===== src/rtl/i2c_slave_defines.sv =====
// Shared encodings for the I2C target byte controller.
package i2c_slave_defines;
  typedef enum logic [2:0] {
    ST_IDLE      = 3'd0,
    ST_ADDR      = 3'd1,
    ST_ADDR_ACK  = 3'd2,
    ST_WR_DATA   = 3'd3,
    ST_WR_ACK    = 3'd4,
    ST_RD_DATA   = 3'd5,
    ST_RD_ACK    = 3'd6,
    ST_WAIT_STOP = 3'd7
  } state_t;

  localparam logic ACK_LVL  = 1'b0;
  localparam logic NACK_LVL = 1'b1;
endpackage


===== src/rtl/i2c_slave_line_sync.sv =====
// Pad synchronisers for SCL/SDA plus edge, START and STOP pulse generation.
module i2c_slave_line_sync #(
  parameter int SYNC_STAGES = 2
) (
  input  logic Clk,
  input  logic Rst_n,
  input  logic Scl_i,
  input  logic Sda_i,
  output logic sda_s,
  output logic scl_rise,
  output logic scl_fall,
  output logic start_det,
  output logic stop_det
);
  logic [SYNC_STAGES-1:0] scl_ff, sda_ff;
  logic scl_s, scl_d, sda_d;

  // Reset to the idle-bus level so release of reset never fakes an edge.
  always_ff @(posedge Clk or negedge Rst_n)
    if (!Rst_n) begin
      scl_ff <= '1;
      sda_ff <= '1;
      scl_d  <= 1'b1;
      sda_d  <= 1'b1;
    end else begin
      scl_ff <= {scl_ff[SYNC_STAGES-2:0], Scl_i};
      sda_ff <= {sda_ff[SYNC_STAGES-2:0], Sda_i};
      scl_d  <= scl_s;
      sda_d  <= sda_s;
    end

  assign scl_s     = scl_ff[SYNC_STAGES-1];
  assign sda_s     = sda_ff[SYNC_STAGES-1];
  assign scl_rise  = scl_s & ~scl_d;
  assign scl_fall  = ~scl_s & scl_d;
  assign start_det = scl_s & sda_d & ~sda_s;
  assign stop_det  = scl_s & ~sda_d & sda_s;
endmodule


===== src/rtl/i2c_slave_byte_ctrl.sv =====
// I2C target byte controller: address match, write receive, read serialise.
module i2c_slave_byte_ctrl
  import i2c_slave_defines::*;
#(
  parameter logic [6:0] SLAVE_ADDR  = 7'h50,
  parameter int         SYNC_STAGES = 2
) (
  input  logic       Clk,
  input  logic       Rst_n,
  input  logic       Scl_i,
  input  logic       Sda_i,
  output logic       Sda_oe,
  input  logic       Ack_en,
  output logic [7:0] Rx_data,
  output logic       Rx_valid,
  input  logic [7:0] Tx_data,
  output logic       Tx_req,
  output logic       Addressed,
  output logic       Rw,
  output logic       Stop_det
);
  state_t     state;
  logic [2:0] bit_cnt;
  logic [7:0] shreg;
  logic       ack_ph, ack_lat;
  logic       sda_s, scl_rise, scl_fall, start, stop;

  i2c_slave_line_sync #(.SYNC_STAGES(SYNC_STAGES)) u_sync (
    .Clk(Clk), .Rst_n(Rst_n), .Scl_i(Scl_i), .Sda_i(Sda_i),
    .sda_s(sda_s), .scl_rise(scl_rise), .scl_fall(scl_fall),
    .start_det(start), .stop_det(stop)
  );

  always_ff @(posedge Clk or negedge Rst_n)
    if (!Rst_n) begin
      state     <= ST_IDLE;
      bit_cnt   <= 3'd0;
      shreg     <= 8'h00;
      ack_ph    <= 1'b0;
      ack_lat   <= 1'b0;
      Sda_oe    <= 1'b0;
      Rx_data   <= 8'h00;
      Rx_valid  <= 1'b0;
      Tx_req    <= 1'b0;
      Addressed <= 1'b0;
      Rw        <= 1'b0;
      Stop_det  <= 1'b0;
    end else begin
      Rx_valid <= 1'b0;
      Tx_req   <= 1'b0;
      Stop_det <= 1'b0;
      if (start) begin
        state     <= ST_ADDR;
        bit_cnt   <= 3'd0;
        ack_ph    <= 1'b0;
        Sda_oe    <= 1'b0;
        Addressed <= 1'b0;
      end else if (stop) begin
        state     <= ST_IDLE;
        bit_cnt   <= 3'd0;
        ack_ph    <= 1'b0;
        Sda_oe    <= 1'b0;
        Addressed <= 1'b0;
        Stop_det  <= 1'b1;
      end else begin
        case (state)
          ST_ADDR: if (scl_rise) begin
            shreg   <= {shreg[6:0], sda_s};
            bit_cnt <= bit_cnt + 3'd1;
            if (bit_cnt == 3'd7) begin
              if (shreg[6:0] == SLAVE_ADDR) begin
                Rw     <= sda_s;
                Tx_req <= sda_s;
                ack_ph <= 1'b0;
                state  <= ST_ADDR_ACK;
              end else
                state <= ST_WAIT_STOP;
            end
          end
          // First fall opens the ACK slot, second fall closes it.
          ST_ADDR_ACK: if (scl_fall) begin
            if (!ack_ph) begin
              Sda_oe    <= 1'b1;
              Addressed <= 1'b1;
              ack_ph    <= 1'b1;
            end else begin
              ack_ph <= 1'b0;
              if (Rw) begin
                shreg  <= Tx_data;
                Sda_oe <= ~Tx_data[7];
                state  <= ST_RD_DATA;
              end else begin
                Sda_oe <= 1'b0;
                state  <= ST_WR_DATA;
              end
            end
          end
          ST_WR_DATA: if (scl_rise) begin
            shreg   <= {shreg[6:0], sda_s};
            bit_cnt <= bit_cnt + 3'd1;
            if (bit_cnt == 3'd7) begin
              Rx_data  <= {shreg[6:0], sda_s};
              Rx_valid <= 1'b1;
              ack_lat  <= Ack_en;
              ack_ph   <= 1'b0;
              state    <= ST_WR_ACK;
            end
          end
          ST_WR_ACK: if (scl_fall) begin
            if (!ack_ph) begin
              Sda_oe <= ack_lat;
              ack_ph <= 1'b1;
            end else begin
              Sda_oe <= 1'b0;
              ack_ph <= 1'b0;
              state  <= ack_lat ? ST_WR_DATA : ST_WAIT_STOP;
            end
          end
          // bit_cnt counts bits the master has sampled; wrap to 0 means byte done.
          ST_RD_DATA: begin
            if (scl_rise)
              bit_cnt <= bit_cnt + 3'd1;
            else if (scl_fall) begin
              if (bit_cnt == 3'd0) begin
                Sda_oe <= 1'b0;
                ack_ph <= 1'b0;
                state  <= ST_RD_ACK;
              end else begin
                Sda_oe <= ~shreg[6];
                shreg  <= {shreg[6:0], 1'b0};
              end
            end
          end
          ST_RD_ACK: begin
            if (scl_rise && !ack_ph) begin
              if (sda_s == ACK_LVL) begin
                Tx_req <= 1'b1;
                ack_ph <= 1'b1;
              end else begin
                Sda_oe <= 1'b0;
                state  <= ST_WAIT_STOP;
              end
            end else if (scl_fall && ack_ph) begin
              shreg  <= Tx_data;
              Sda_oe <= ~Tx_data[7];
              ack_ph <= 1'b0;
              state  <= ST_RD_DATA;
            end
          end
          default: Sda_oe <= 1'b0;
        endcase
      end
    end
endmodule


===== config.mk =====
export PLATFORM = ihp-sg13g2
export DESIGN_NAME = i2c_slave_byte_ctrl
export DESIGN_NICKNAME = d
export VERILOG_FILES = /design/src/rtl/i2c_slave_defines.sv /design/src/rtl/i2c_slave_line_sync.sv /design/src/rtl/i2c_slave_byte_ctrl.sv
export SDC_FILE = /design/constraint.sdc
export NUM_CORES = 1
export LEC_CHECK = 0
export ABC_AREA = 1
export BUFFER_PORTS_ARGS = -buffer_cell sg13g2_buf_2
export CORE_MARGIN = 25
export CORE_UTILIZATION = 50
export DETAILED_ROUTE_END_ITERATION = 6
export PLACE_DENSITY = 0.75
export RECOVER_POWER = 50
export SETUP_SLACK_MARGIN = 0.02
export SLEW_MARGIN = 20
export SYNTH_ARGS = -nofsm -noshare
export SYNTH_HDL_FRONTEND = slang
export SYNTH_SLANG_ARGS = --single-unit
export TNS_END_PERCENT = 1

===== constraint.sdc =====
create_clock -name Clk -period 1.8 [get_ports Clk]
set_clock_uncertainty 0.15 [all_clocks]
set_input_delay 0.36 -clock Clk [delete_from_list [all_inputs] [get_ports Clk]]
set_output_delay 0.36 -clock Clk [all_outputs]
set_load 0.01 [all_outputs]

==> impl_results.rst, run 1 <==
.. list-table::
   :header-rows: 1

   * - Metric
     - Value
   * - Final Cycle Share
     - 0.850
   * - Final hold viol count
     - 0
   * - Leakage power
     - 183 nW
   * - Sinks on the clock net
     - 35
   * - Critical path data required time
     - 1.74 ns
   * - DIE AREA
     - 17800 sq um
   * - Net total in the final layout
     - 311
   * - Worst VDD drop
     - 3.68 mV
   * - Class of the worst hold path
     - flop to flop
   * - Crit Path Max Fanout
     - 8
   * - Via count
     - 1753
   * - Effective utilization at floorplan
     - 0.529
   * - Postcts setup bufs
     - 0
   * - Diodes inserted
     - 0
   * - Post-route antenna net violation count
     - 0
   * - Number of cells upsized or downsized after cts
     - 0
   * - Number of CTS-inserted buffers
     - 9
   * - Clk buf depth
     - 2
   * - Setup TNS Final
     - 0 ns
   * - DIE HEIGHT
     - 134 um
   * - Maximum level of the CTS H-tree
     - 3
   * - Buffers added on ports
     - 26
   * - Run status
     - finished, final reports clean
   * - Distinct cells, synth
     - 25
   * - Initial antenna violation count
     - 0
   * - Final estimated routing congestion in global placement
     - 0.472
   * - Total detailed-routing wirelength
     - 6670 um
   * - Number of vias per cell
     - 5.82
   * - Total track usage
     - 0.0545
   * - Global-route congestion overflow total
     - 0
   * - Share of post-route cells with drive strength above 1
     - 0.150
   * - Average cell area after synthesis
     - 13.8 sq um
   * - Upper clock frequency limit
     - 653 MHz
   * - Slew Viols, Final
     - 0
   * - Metal2 wire length
     - 3380 um
   * - Number of global-route vias before repair
     - 1809
   * - Headroom to the max-slew limit
     - 0.902
   * - Shortest period the worst path allows
     - 1.53 ns
   * - Max-capacitance violation count
     - 0
   * - Buffer type at the clock tree root
     - buf_4
   * - Max-fanout violation count
     - 0
   * - Setup violators final
     - 0
   * - Die outline width
     - 134 um
   * - Io pins
     - 27
   * - Transition time at the pin with the least slew margin
     - 0.246 ns
   * - Total power density per cell area
     - 656 nW/um^2
   * - Number of remaining DRC errors
     - 0
   * - Setup repair after global routing missed its margin
     - false
   * - Number of register bits inferred by synthesis
     - 35
   * - Number of placement rows
     - 21
   * - Data arrival, critical path
     - 1.47 ns
   * - Clock-pin slew of the registers on the worst-case setup and hold paths
     - 0.04 ns
   * - Number of iterations in the first detailed-routing pass
     - 4
   * - Commonest cells after routing, fill and taps aside
     - 63 x nand2_1, 41 x nor2_1, 35 x dfrbpq_1
   * - Metal3 wire len
     - 2980 um
   * - Setup crit start kind
     - flop
   * - Worst-Skew Late Latency
     - 0.23 ns
   * - Average wire per cell in the routed design
     - 22.2 um
   * - Largest net degree at the start of global routing
     - 9
   * - Instance count of the mapped netlist
     - 252
   * - Endpoint kind of the worst setup timing path
     - flop
   * - Core area
     - 6590 sq um
   * - Number of tapcells
     - 0
   * - Post-synthesis instance area
     - 3490 sq um
   * - DR WL Metal4
     - 309 um
   * - Number of buffers inserted for hold repair after clock tree synthesis
     - 0
   * - Fraction of the yosys area taken by sequential cells
     - 0.492
   * - First-pass GRT wire length
     - 10800 um
   * - Iteration-0 DRC Markers
     - 82
   * - Clock tree from TritonCTS
     - done
   * - Leading cell type in the layout, fill and taps excluded
     - nand2_1
   * - Final worst slack
     - 0.269 ns
   * - Pre-CTS setup slack
     - 0.356 ns
   * - Nets in the synthesized netlist
     - 265
   * - HPWL Detailed
     - 5310 um
   * - Synth Warn #
     - 1
   * - Area growth, synth to finish
     - 12.0%
   * - Type of the worst setup path
     - flop to flop
-- routing by layer --
layer   share of wire  global-route usage
Metal3           0.45              0.0894
Metal5        0.00075                   0
Metal4          0.046             0.00130
Metal2           0.51               0.132
-- stage by stage --
stage                     hold WS, ns  power [mW]  std cells   util  cell area [sq um]
final                          0.0471        2.56        301  0.592               3900
after floorplan                0.0336        1.99        252      -               3490
after global routing           0.0580        2.74        301  0.592               3900
after CTS                      0.0490        2.56        301  0.594               3920
after detailed placement       0.0377        2.17        287  0.570               3760
after global placement         0.0353        2.17        287  0.570               3760
-- registers in the layout, summed over array words and instances, names as in the netlist, 2 cells and up --
register	cells
shreg	7
state	3
bit_cnt	3
Rx_data	8
u_sync.scl_ff	2
u_sync.sda_ff	2
-- critical path, cell delays in order, from the launching register on --
cell and delay, ns:
dfrbpq_1 0.32, nand2_1 0.13, nor2_1 0.18, nand2b_1 0.11
nor2b_1 0.10, nand3_1 0.07, buf_1 0.16, nand2_1 0.10
o21ai_1 0.06
-- cells by family after synthesis --
kind of cell / synth area share
AOI/OAI and AO/OA: 0.102
buffers and inverters: 0.0692
DFF: 0.492
muxes: 0.0104
and+or+nand+nor: 0.327
-- final timing paths --
kind | start | end | slack (ns) | cells past startpoint
min in group asynchronous | Rst_n | state[1] | 0.29 | 1
max in group asynchronous | Rst_n | Rx_data[1] | 0.69 | 3
setup / recovery | state[1] | shreg[1] | 0.27 | 8
hold reg to reg | u_sync.scl_ff[0] | u_sync.scl_ff[1] | 0.05 | 0
setup reg to reg | state[1] | shreg[1] | 0.27 | 8
hold / removal | u_sync.scl_ff[0] | u_sync.scl_ff[1] | 0.05 | 0
-- cell type report --
class	instances	area, sq um
repair buffers	39	328
inverters	29	180
clock inverters	5	27.2
fillers	379	2690
clock buffers	9	131
multi-input cells	184	1520
flip-flops and latches	35	1710
-- where the power goes --
part           total, mW  switching (mW)  internal [mW]
clock              0.378           0.187          0.191
combinational      0.824           0.537          0.287
sequential          1.36          0.0964           1.26
-- Yosys cell counts --
cell type | instances | area (sq um)
inv_8 | 1 | 18.1
nand3_1 | 13 | 118
inv_4 | 1 | 10.9
a21oi_2 | 1 | 14.5
inv_1 | 25 | 136
nor2_1 | 41 | 298
nor3_2 | 1 | 16.3
nand2_1 | 63 | 457
buf_4 | 2 | 29.0
o21ai_1 | 18 | 163
nor2_2 | 3 | 32.7
nand2_2 | 3 | 32.7
nand2b_1 | 5 | 45.4
a22oi_1 | 1 | 10.8
nor2b_1 | 5 | 45.4
nor4_1 | 1 | 10.9
inv_2 | 2 | 14.5
a21o_1 | 1 | 12.7
nor3_1 | 8 | 72.6
mux2_1 | 2 | 36.3
nand4_1 | 1 | 10.9
a21oi_1 | 17 | 154
dfrbpq_1 | 35 | 1710
buf_2 | 1 | 9.07
buf_8 | 1 | 23.6
Note: power is estimated with default switching activity, not from simulation.
==> run 2: changes to the inputs <==
--- a/config.mk
+++ b/config.mk
@@ -5,7 +5,6 @@
 export SDC_FILE = /design/constraint.sdc
 export NUM_CORES = 1
 export LEC_CHECK = 0
-export ABC_AREA = 1
 export BUFFER_PORTS_ARGS = -buffer_cell sg13g2_buf_2
 export CORE_MARGIN = 25
 export CORE_UTILIZATION = 50
==> run 2 against run 1 <==
Net effect: setup slack improved by 0.014 ns; clock-buffer cell count stayed put; non-clock buffer count increased by 4; sequential share of layout area up 2.0 points; via count down 18%; die area is 2.2% lower; fmax rose by 0.92%; power decreased by 2.7%; combinational power fell by 7.4%; area after synthesis is 3.5% lower.
==> impl_results.rst, run 2 <==
.. list-table::
   :header-rows: 1

   * - Metric
     - Value
   * - Setup violators final
     - 0 (unchanged)
   * - Shortest period the worst path allows
     - 1.52 ns (was 1.53 ns)
   * - Setup crit start kind
     - flop (unchanged)
   * - Average wire per cell in the routed design
     - 25.3 um (was 22.2 um)
   * - Average cell area after synthesis
     - 18.3 sq um (was 13.8 sq um)
   * - Footprint of the multi-input gates
     - 1460 sq um (was 1520 sq um)
   * - Largest net degree at the start of global routing
     - 9 (unchanged)
   * - Number of global-route vias before repair
     - 1495 (was 1809)
   * - Clock-pin slew of the registers on the worst-case setup and hold paths
     - 0.04 ns (about the same)
   * - Registers with the most flip-flops
     - Rx_data x8, shreg x7 (unchanged)
   * - Upper clock frequency limit
     - 659 MHz (was 653 MHz)
   * - Sinks on the clock net
     - 35 (unchanged)
   * - Class of the worst hold path
     - flop to flop (unchanged)
   * - Final estimated routing congestion in global placement
     - 0.498 (was 0.472)
   * - Leakage power
     - 189 nW (was 183 nW)
   * - Post-route antenna net violation count
     - 0 (unchanged)
   * - Clock tree from TritonCTS
     - done (unchanged)
   * - Total power density per cell area
     - 667 nW/um^2 (was 656 nW/um^2)
   * - Number of cells upsized or downsized after cts
     - 0 (unchanged)
   * - Diodes inserted
     - 0 (unchanged)
   * - Global-route congestion overflow total
     - 0 (unchanged)
   * - Leading cell type in the layout, fill and taps excluded
     - dfrbpq_1 (was nand2_1)
   * - Number of flip-flops in the largest register
     - 8 (unchanged)
   * - Clk buf depth
     - 2 (unchanged)
   * - Headroom to the max-slew limit
     - 0.874 (was 0.902)
   * - Iteration-0 DRC Markers
     - 67 (was 82)
   * - Sequential standard cell area
     - 1710 sq um (unchanged)
   * - Final Cycle Share
     - 0.843 (was 0.850)
   * - Instance count of the mapped netlist
     - 184 (was 252)
   * - DIE AREA
     - 17400 sq um (was 17800 sq um)
   * - Transition time at the pin with the least slew margin
     - 0.315 ns (was 0.246 ns)
   * - Highest signal layer in the routed design
     - Metal4 (was Metal5)
   * - Setup repair after global routing missed its margin
     - false (unchanged)
   * - Max-fanout violation count
     - 0 (unchanged)
   * - Crit Path Max Fanout
     - 6 (was 8)
   * - Buffer type at the clock tree root
     - buf_4 (unchanged)
   * - Simple-Gate Fraction of Synth Area
     - 0.196 (was 0.327)
   * - Post-synthesis instance area
     - 3370 sq um (was 3490 sq um)
   * - Compound-Gate Fraction of Synth Area
     - 0.0916 (was 0.102)
   * - Share of post-route cells with drive strength above 1
     - 0.177 (was 0.150)
   * - Data arrival, critical path
     - 1.47 ns (about the same)
   * - Metal3 wire len
     - 2670 um (was 2980 um)
   * - Path depth of the worst reg2reg path
     - 6 (was 8)
   * - Worst VDD drop
     - 7.82 mV (was 3.68 mV)
   * - Max-capacitance violation count
     - 0 (unchanged)
   * - Setup TNS Final
     - 0 ns (unchanged)
   * - Endpoint kind of the worst setup timing path
     - flop (unchanged)
   * - Net total in the final layout
     - 241 (was 311)
   * - Number of iterations in the first detailed-routing pass
     - 4 (unchanged)
   * - DR WL Metal4
     - 118 um (was 309 um)
   * - Slew Viols, Final
     - 0 (unchanged)
   * - Register containing the most flip-flops in the final layout
     - Rx_data (unchanged)
   * - DIE HEIGHT
     - 132 um (was 134 um)
   * - Number of buffers inserted for hold repair after clock tree synthesis
     - 0 (unchanged)
   * - Number of vias per cell
     - 6.19 (was 5.82)
   * - Total detailed-routing wirelength
     - 5860 um (was 6670 um)
   * - Synth Warn #
     - 1 (unchanged)
   * - Predominant post-synthesis flop cell
     - dfrbpq_1 (unchanged)
   * - Area growth, synth to finish
     - 11.0% (was 12.0%)
   * - Maximum level of the CTS H-tree
     - 3 (unchanged)
   * - Core area
     - 6480 sq um (was 6590 sq um)
   * - Number of register bits inferred by synthesis
     - 35 (unchanged)
   * - Largest family of logic cells by synthesized area
     - simple AND/OR/NAND/NOR gates (unchanged)
   * - First-pass GRT wire length
     - 9450 um (was 10800 um)
   * - Final hold viol count
     - 0 (unchanged)
   * - Postcts setup bufs
     - 0 (unchanged)
   * - Worst-Skew Late Latency
     - 0.22 ns (was 0.23 ns)
   * - Xor/xnor cell area share of the yosys netlist
     - 0.0216 (was 0)
   * - Cell type with the largest total area after synthesis
     - dfrbpq_1 (unchanged)
   * - Most frequent cells after synthesis
     - 35 x dfrbpq_1, 21 x mux2_1, 15 x o21ai_1 (was 63 x nand2_1, 41 x nor2_1, 35 x dfrbpq_1)
   * - Number of tapcells
     - 0 (unchanged)
   * - Number of remaining DRC errors
     - 0 (unchanged)
   * - Fraction of post-synthesis cell area in the top cell type by area
     - 0.509 (was 0.492)
   * - Critical path data required time
     - 1.76 ns (was 1.74 ns)
   * - Type of the worst setup path
     - flop to flop (unchanged)
   * - Buffers added on ports
     - 26 (unchanged)
   * - Number of placement rows
     - 21 (unchanged)
   * - Synth area leaders
     - dfrbpq_1 51%, mux2_1 11%, o21ai_1 4.0% (was dfrbpq_1 49%, nand2_1 13%, nor2_1 8.5%)
   * - Pwr Total
     - 2.49 mW (was 2.56 mW)
   * - Fraction of the yosys area taken by sequential cells
     - 0.509 (was 0.492)
   * - Cell with the most instances after synthesis
     - dfrbpq_1 (was nand2_1)
   * - Distinct cells, synth
     - 35 (was 25)
   * - HPWL Detailed
     - 4580 um (was 5310 um)
   * - Multiplexer share of the synthesized area
     - 0.125 (was 0.0104)
   * - Initial antenna violation count
     - 0 (unchanged)
   * - Die outline width
     - 132 um (was 134 um)
   * - Run status
     - finished, final reports clean (unchanged)
   * - Metal2 wire length
     - 3060 um (was 3380 um)
   * - Number of CTS-inserted buffers
     - 9 (unchanged)
   * - Effective utilization at floorplan
     - 0.520 (was 0.529)
   * - Worst Hold Path Cells
     - 0 (unchanged)
   * - Io pins
     - 27 (unchanged)
   * - Via count
     - 1430 (was 1753)
   * - Commonest cells after routing, fill and taps aside
     - 35 x dfrbpq_1, 24 x buf_2, 21 x mux2_1 (was 63 x nand2_1, 41 x nor2_1, 35 x dfrbpq_1)
   * - Nets in the synthesized netlist
     - 197 (was 265)
   * - Total track usage
     - 0.0492 (was 0.0545)
   * - Fill cell total of the finished layout
     - 366 (was 379)
-- run 2: kinds of logic (layout without fill, tap and decap cells) --
family / Yosys count / count (layout)
XOR/XNOR: 5 / 5
AO/OA/AOI/OAI: 31 / 31
buffers and inverters: 18 / 65
flip-flops: 35 / 35
multiplexers: 23 / 23
AND/OR/NAND/NOR: 72 / 72
-- run 2: final cells by class --
class,count,area share
clock buffer,9,0.0350
clock inverter,5,0.00729
inverter,8,0.0121
multi-input combinational,131,0.391
sequential,35,0.459
timing repair buffer,43,0.0952
-- run 2: per-stage QoR --
stage	hold WS [ns]	cell area (sq um)	util	worst slack, ns	instances
after global routing	0.0493	3740	0.577	0.166	231
after global placement	0.0352	3580	0.553	0.305	217
final	0.0455	3740	0.577	0.283	231
after CTS	0.0459	3740	0.577	0.292	231
after detailed placement	0.0350	3580	0.553	0.308	217
after floorplan	0.0336	3370	-	0.472	184
-- run 2: critical path, stage by stage (launching register included) --
cell and delay [ns]:
dfrbpq_1 0.20, buf_1 0.13, nor2b_1 0.12, a221oi_1 0.28, a21oi_2 0.10, o21ai_1 0.22
mux2_1 0.21
-- run 2: path summary, 6_finish.rpt --
kind / startpoint / to / slack [ns]
max: u_sync.scl_ff[1] / state[0] / 0.28
min: u_sync.sda_ff[0] / u_sync.sda_ff[1] / 0.05
max reg2reg: u_sync.scl_ff[1] / state[0] / 0.28
min reg2reg: u_sync.sda_ff[0] / u_sync.sda_ff[1] / 0.05
max in group asynchronous: Rst_n / bit_cnt[2] / 0.86
min in group asynchronous: Rst_n / state[0] / 0.31
-- run 2: report_power, final --
part           switching (mW)  total [mW]  internal, mW
Clock                   0.174       0.366         0.191
Combinational           0.389       0.763         0.374
Sequential             0.0964        1.36          1.27
Total                   0.660        2.49          1.83
-- run 2: metal layers --
metal | global-route usage | vias up
Metal1 | - | 758
Metal2 | 0.127 | 643
Metal3 | 0.0758 | 29
Metal4 | 0.000526 | 0
Metal5 | 0 | -
==> run 3: changes to the inputs <==
--- a/config.mk
+++ b/config.mk
@@ -9,7 +9,7 @@
 export CORE_MARGIN = 25
 export CORE_UTILIZATION = 50
 export DETAILED_ROUTE_END_ITERATION = 6
-export PLACE_DENSITY = 0.75
+export PLACE_DENSITY = 0.78
 export RECOVER_POWER = 50
 export SETUP_SLACK_MARGIN = 0.02
 export SLEW_MARGIN = 20
==> constraint.sdc (replaced) <==
create_clock -name Clk -period 1.3 [get_ports Clk]
set_clock_uncertainty 0.15 [all_clocks]
set_input_delay 0.26 -clock Clk [delete_from_list [all_inputs] [get_ports Clk]]
set_output_delay 0.26 -clock Clk [all_outputs]
set_load 0.01 [all_outputs]
==> run 3 against run 2 <==
Net effect: the run now ends with setup timing unresolved; register-to-register slack worse by 0.35 ns; die area is the same; cell area is 10% higher; clock power increased by 40%; sequential power rose by 37%; largest power group unchanged.
==> impl_results.rst, run 3 (same netlist as run 2, synthesis figures left out) <==
.. list-table::
   :header-rows: 1

   * - Metric
     - Value
   * - Effective utilization at floorplan
     - 0.520 (unchanged)
   * - Post-route antenna net violation count
     - 0 (unchanged)
   * - Relative contribution of combinational cells to total power
     - 0.357 (was 0.306)
   * - Max-capacitance violation count
     - 0 (unchanged)
   * - Setup repair after global routing missed its margin
     - true (was false)
   * - Violated checks
     - setup timing
   * - Transition time at the pin with the least slew margin
     - 0.222 ns (was 0.315 ns)
   * - Total track usage
     - 0.0517 (was 0.0492)
   * - Shortest period the worst path allows
     - 1.37 ns (was 1.52 ns)
   * - Final worst slack
     - -0.0713 ns (was 0.283 ns)
   * - Worst VDD drop
     - 10.1 mV (was 7.82 mV)
   * - Maximum level of the CTS H-tree
     - 3 (unchanged)
   * - Placed Cells incl. Taps
     - 247 (was 217)
   * - Clock-pin slew of the registers on the worst-case setup and hold paths
     - 0.04 ns (about the same)
   * - Total power density per cell area
     - 896 nW/um^2 (was 667 nW/um^2)
   * - Total detailed-routing wirelength
     - 6340 um (was 5860 um)
   * - Average wire per cell in the routed design
     - 23.1 um (was 25.3 um)
   * - Die outline width
     - 132 um (unchanged)
   * - Worst-Skew Late Latency
     - 0.22 ns (about the same)
   * - Type of the worst setup path
     - flop to flop (unchanged)
   * - Worst hold slack after final layout
     - 0.0444 ns (was 0.0455 ns)
   * - Pre-CTS setup slack
     - -0.0850 ns (was 0.308 ns)
   * - Upper clock frequency limit
     - 729 MHz (was 659 MHz)
   * - Largest net degree at the start of global routing
     - 9 (unchanged)
   * - Headroom to the max-slew limit
     - 0.911 (was 0.874)
   * - Class of the worst hold path
     - flop to flop (unchanged)
   * - Initial antenna violation count
     - 0 (unchanged)
   * - Core area
     - 6480 sq um (unchanged)
   * - Buffer type at the clock tree root
     - buf_4 (unchanged)
   * - Power share of the clock group
     - 0.138 (was 0.147)
   * - Final hold viol count
     - 0 (unchanged)
   * - Iteration-0 DRC Markers
     - 99 (was 67)
   * - Share of post-route cells with drive strength above 1
     - 0.226 (was 0.177)
   * - Io pins
     - 27 (unchanged)
   * - Leakage power
     - 169 nW (was 189 nW)
   * - Setup crit start kind
     - flop (unchanged)
   * - Switching portion of total power
     - 0.271 (was 0.265)
   * - Buffers added on ports
     - 26 (unchanged)
   * - HPWL Detailed
     - 4860 um (was 4580 um)
   * - Number of tapcells
     - 0 (unchanged)
   * - Number of CTS-inserted buffers
     - 9 (unchanged)
   * - Number of iterations in the first detailed-routing pass
     - 4 (unchanged)
   * - Number of vias per cell
     - 5.77 (was 6.19)
   * - Final estimated routing congestion in global placement
     - 0.495 (was 0.498)
   * - Number of global-route vias before repair
     - 1690 (was 1495)
   * - DIE HEIGHT
     - 132 um (unchanged)
   * - Pwr Total
     - 3.70 mW (was 2.49 mW)
   * - Critical path data required time
     - 1.25 ns (was 1.76 ns)
   * - Clock tree from TritonCTS
     - done (unchanged)
   * - Switching pwr
     - 1.00 mW (was 660 uW)
   * - Final instance area
     - 4130 sq um (was 3740 sq um)
   * - Sequential fraction of design power
     - 0.505 (was 0.547)
   * - Number of remaining DRC errors
     - 0 (unchanged)
   * - DIE AREA
     - 17400 sq um (unchanged)
   * - Global-route congestion overflow total
     - 0 (unchanged)
   * - Max-fanout violation count
     - 0 (unchanged)
   * - Run status
     - finished with violations (was finished, final reports clean)
   * - Via count
     - 1582 (was 1430)
   * - First-pass GRT wire length
     - 10000 um (was 9450 um)
   * - Slew Viols, Final
     - 0 (unchanged)
   * - Sinks on the clock net
     - 35 (unchanged)
   * - Area growth, synth to finish
     - 22.6% (was 11.0%)
   * - Number of placement rows
     - 21 (unchanged)
   * - Clk buf depth
     - 2 (unchanged)
   * - Setup violators final
     - 14 (was 0)
   * - Number of flip-flops in the largest register
     - 8 (unchanged)
   * - Data arrival, critical path
     - 1.32 ns (was 1.47 ns)
   * - Register containing the most flip-flops in the final layout
     - Rx_data (unchanged)
   * - Internal power
     - 2.70 mW (was 1.83 mW)
   * - Net total in the final layout
     - 284 (was 241)
   * - Post-route insts no fill
     - 274 (was 231)
   * - Commonest cells after routing, fill and taps aside
     - 47 x buf_1, 36 x buf_2, 32 x dfrbpq_1 (was 35 x dfrbpq_1, 24 x buf_2, 21 x mux2_1)
   * - Registers with the most flip-flops
     - Rx_data x8, shreg x7 (unchanged)
   * - Placement-stage cell area
     - 3810 sq um (was 3580 sq um)
   * - Diodes inserted
     - 0 (unchanged)
   * - Final Cycle Share
     - 1.05 (was 0.843)
   * - Crit Path Max Fanout
     - 7 (was 6)
   * - Endpoint kind of the worst setup timing path
     - flop (unchanged)
   * - Leading cell type in the layout, fill and taps excluded
     - buf_1 (was dfrbpq_1)
==> run 3: routing by layer <==
layer	GRT usage	wire length [um]	part of all wire	vias to the layer above
Metal4	0.00579	338	0.053	0
Metal3	0.0830	2760	0.44	56
Metal2	0.123	3240	0.51	681
Metal1	-	-	-	845
Metal5	0	0	0	-
==> run 3: power by group through the flow <==
| stage | registers [mW] | logic [mW] | clock network, mW |
|---|---|---|---|
| after floorplan | 1.85 | 0.875 | 0 |
| after global placement | 1.87 | 1.21 | 0 |
| after detailed placement | 1.88 | 1.23 | 0 |
| after CTS | 1.86 | 1.30 | 0.529 |
| after global routing | 1.88 | 1.45 | 0.573 |
| final | 1.87 | 1.32 | 0.511 |
==> run 3: timing repair <==
action / 4_1_cts / 5_1_grt
hold buffers: 2 / 0
endpoints found under the setup margin: 14 / 25
setup buffers: 8 / 4
pin swaps: 7 / 6
gates resized for setup: 6 / 8
endpoints found under the hold margin: 2 / 0
==> run 3: critical path: stages (launching register included) <==
cell and delay, ns:
dfrbpq_2 0.22, nand3b_1 0.14, buf_1 0.11, nor3_1 0.12, o21ai_1 0.09, and2_1 0.09, o21ai_1 0.05, buf_2 0.12
mux2_1 0.17
==> run 3: cell type report <==
cell class	count	area, sq um
inverter	8	45.4
sequential	35	1720
clock buffer	9	131
timing repair buffer	86	715
clock inverter	5	27.2
fill	341	2350
multi-input combinational	131	1490
==> run 3: path summary, 6_finish.rpt <==
check / start / endpoint / slack (ns) / cells past startpoint
min: u_sync.sda_ff[0] / u_sync.sda_ff[1] / 0.04 / 0
max: state[2] / state[0] / -0.07 / 8
min in group asynchronous: Rst_n / state[2] / 0.24 / 1
max reg2reg: state[2] / state[0] / -0.07 / 8
max in group asynchronous: Rst_n / ack_ph / 0.48 / 2
min reg2reg: u_sync.sda_ff[0] / u_sync.sda_ff[1] / 0.04 / 0
==> run 3: metrics by stage <==
stage	TNS, ns	util
6_report	-0.526	0.637
5_1_grt	-2.20	0.637
4_1_cts	-0.0758	0.631
3_5_place_dp	-0.304	0.589
3_3_place_gp	-0.197	0.589
2_1_floorplan	0	-
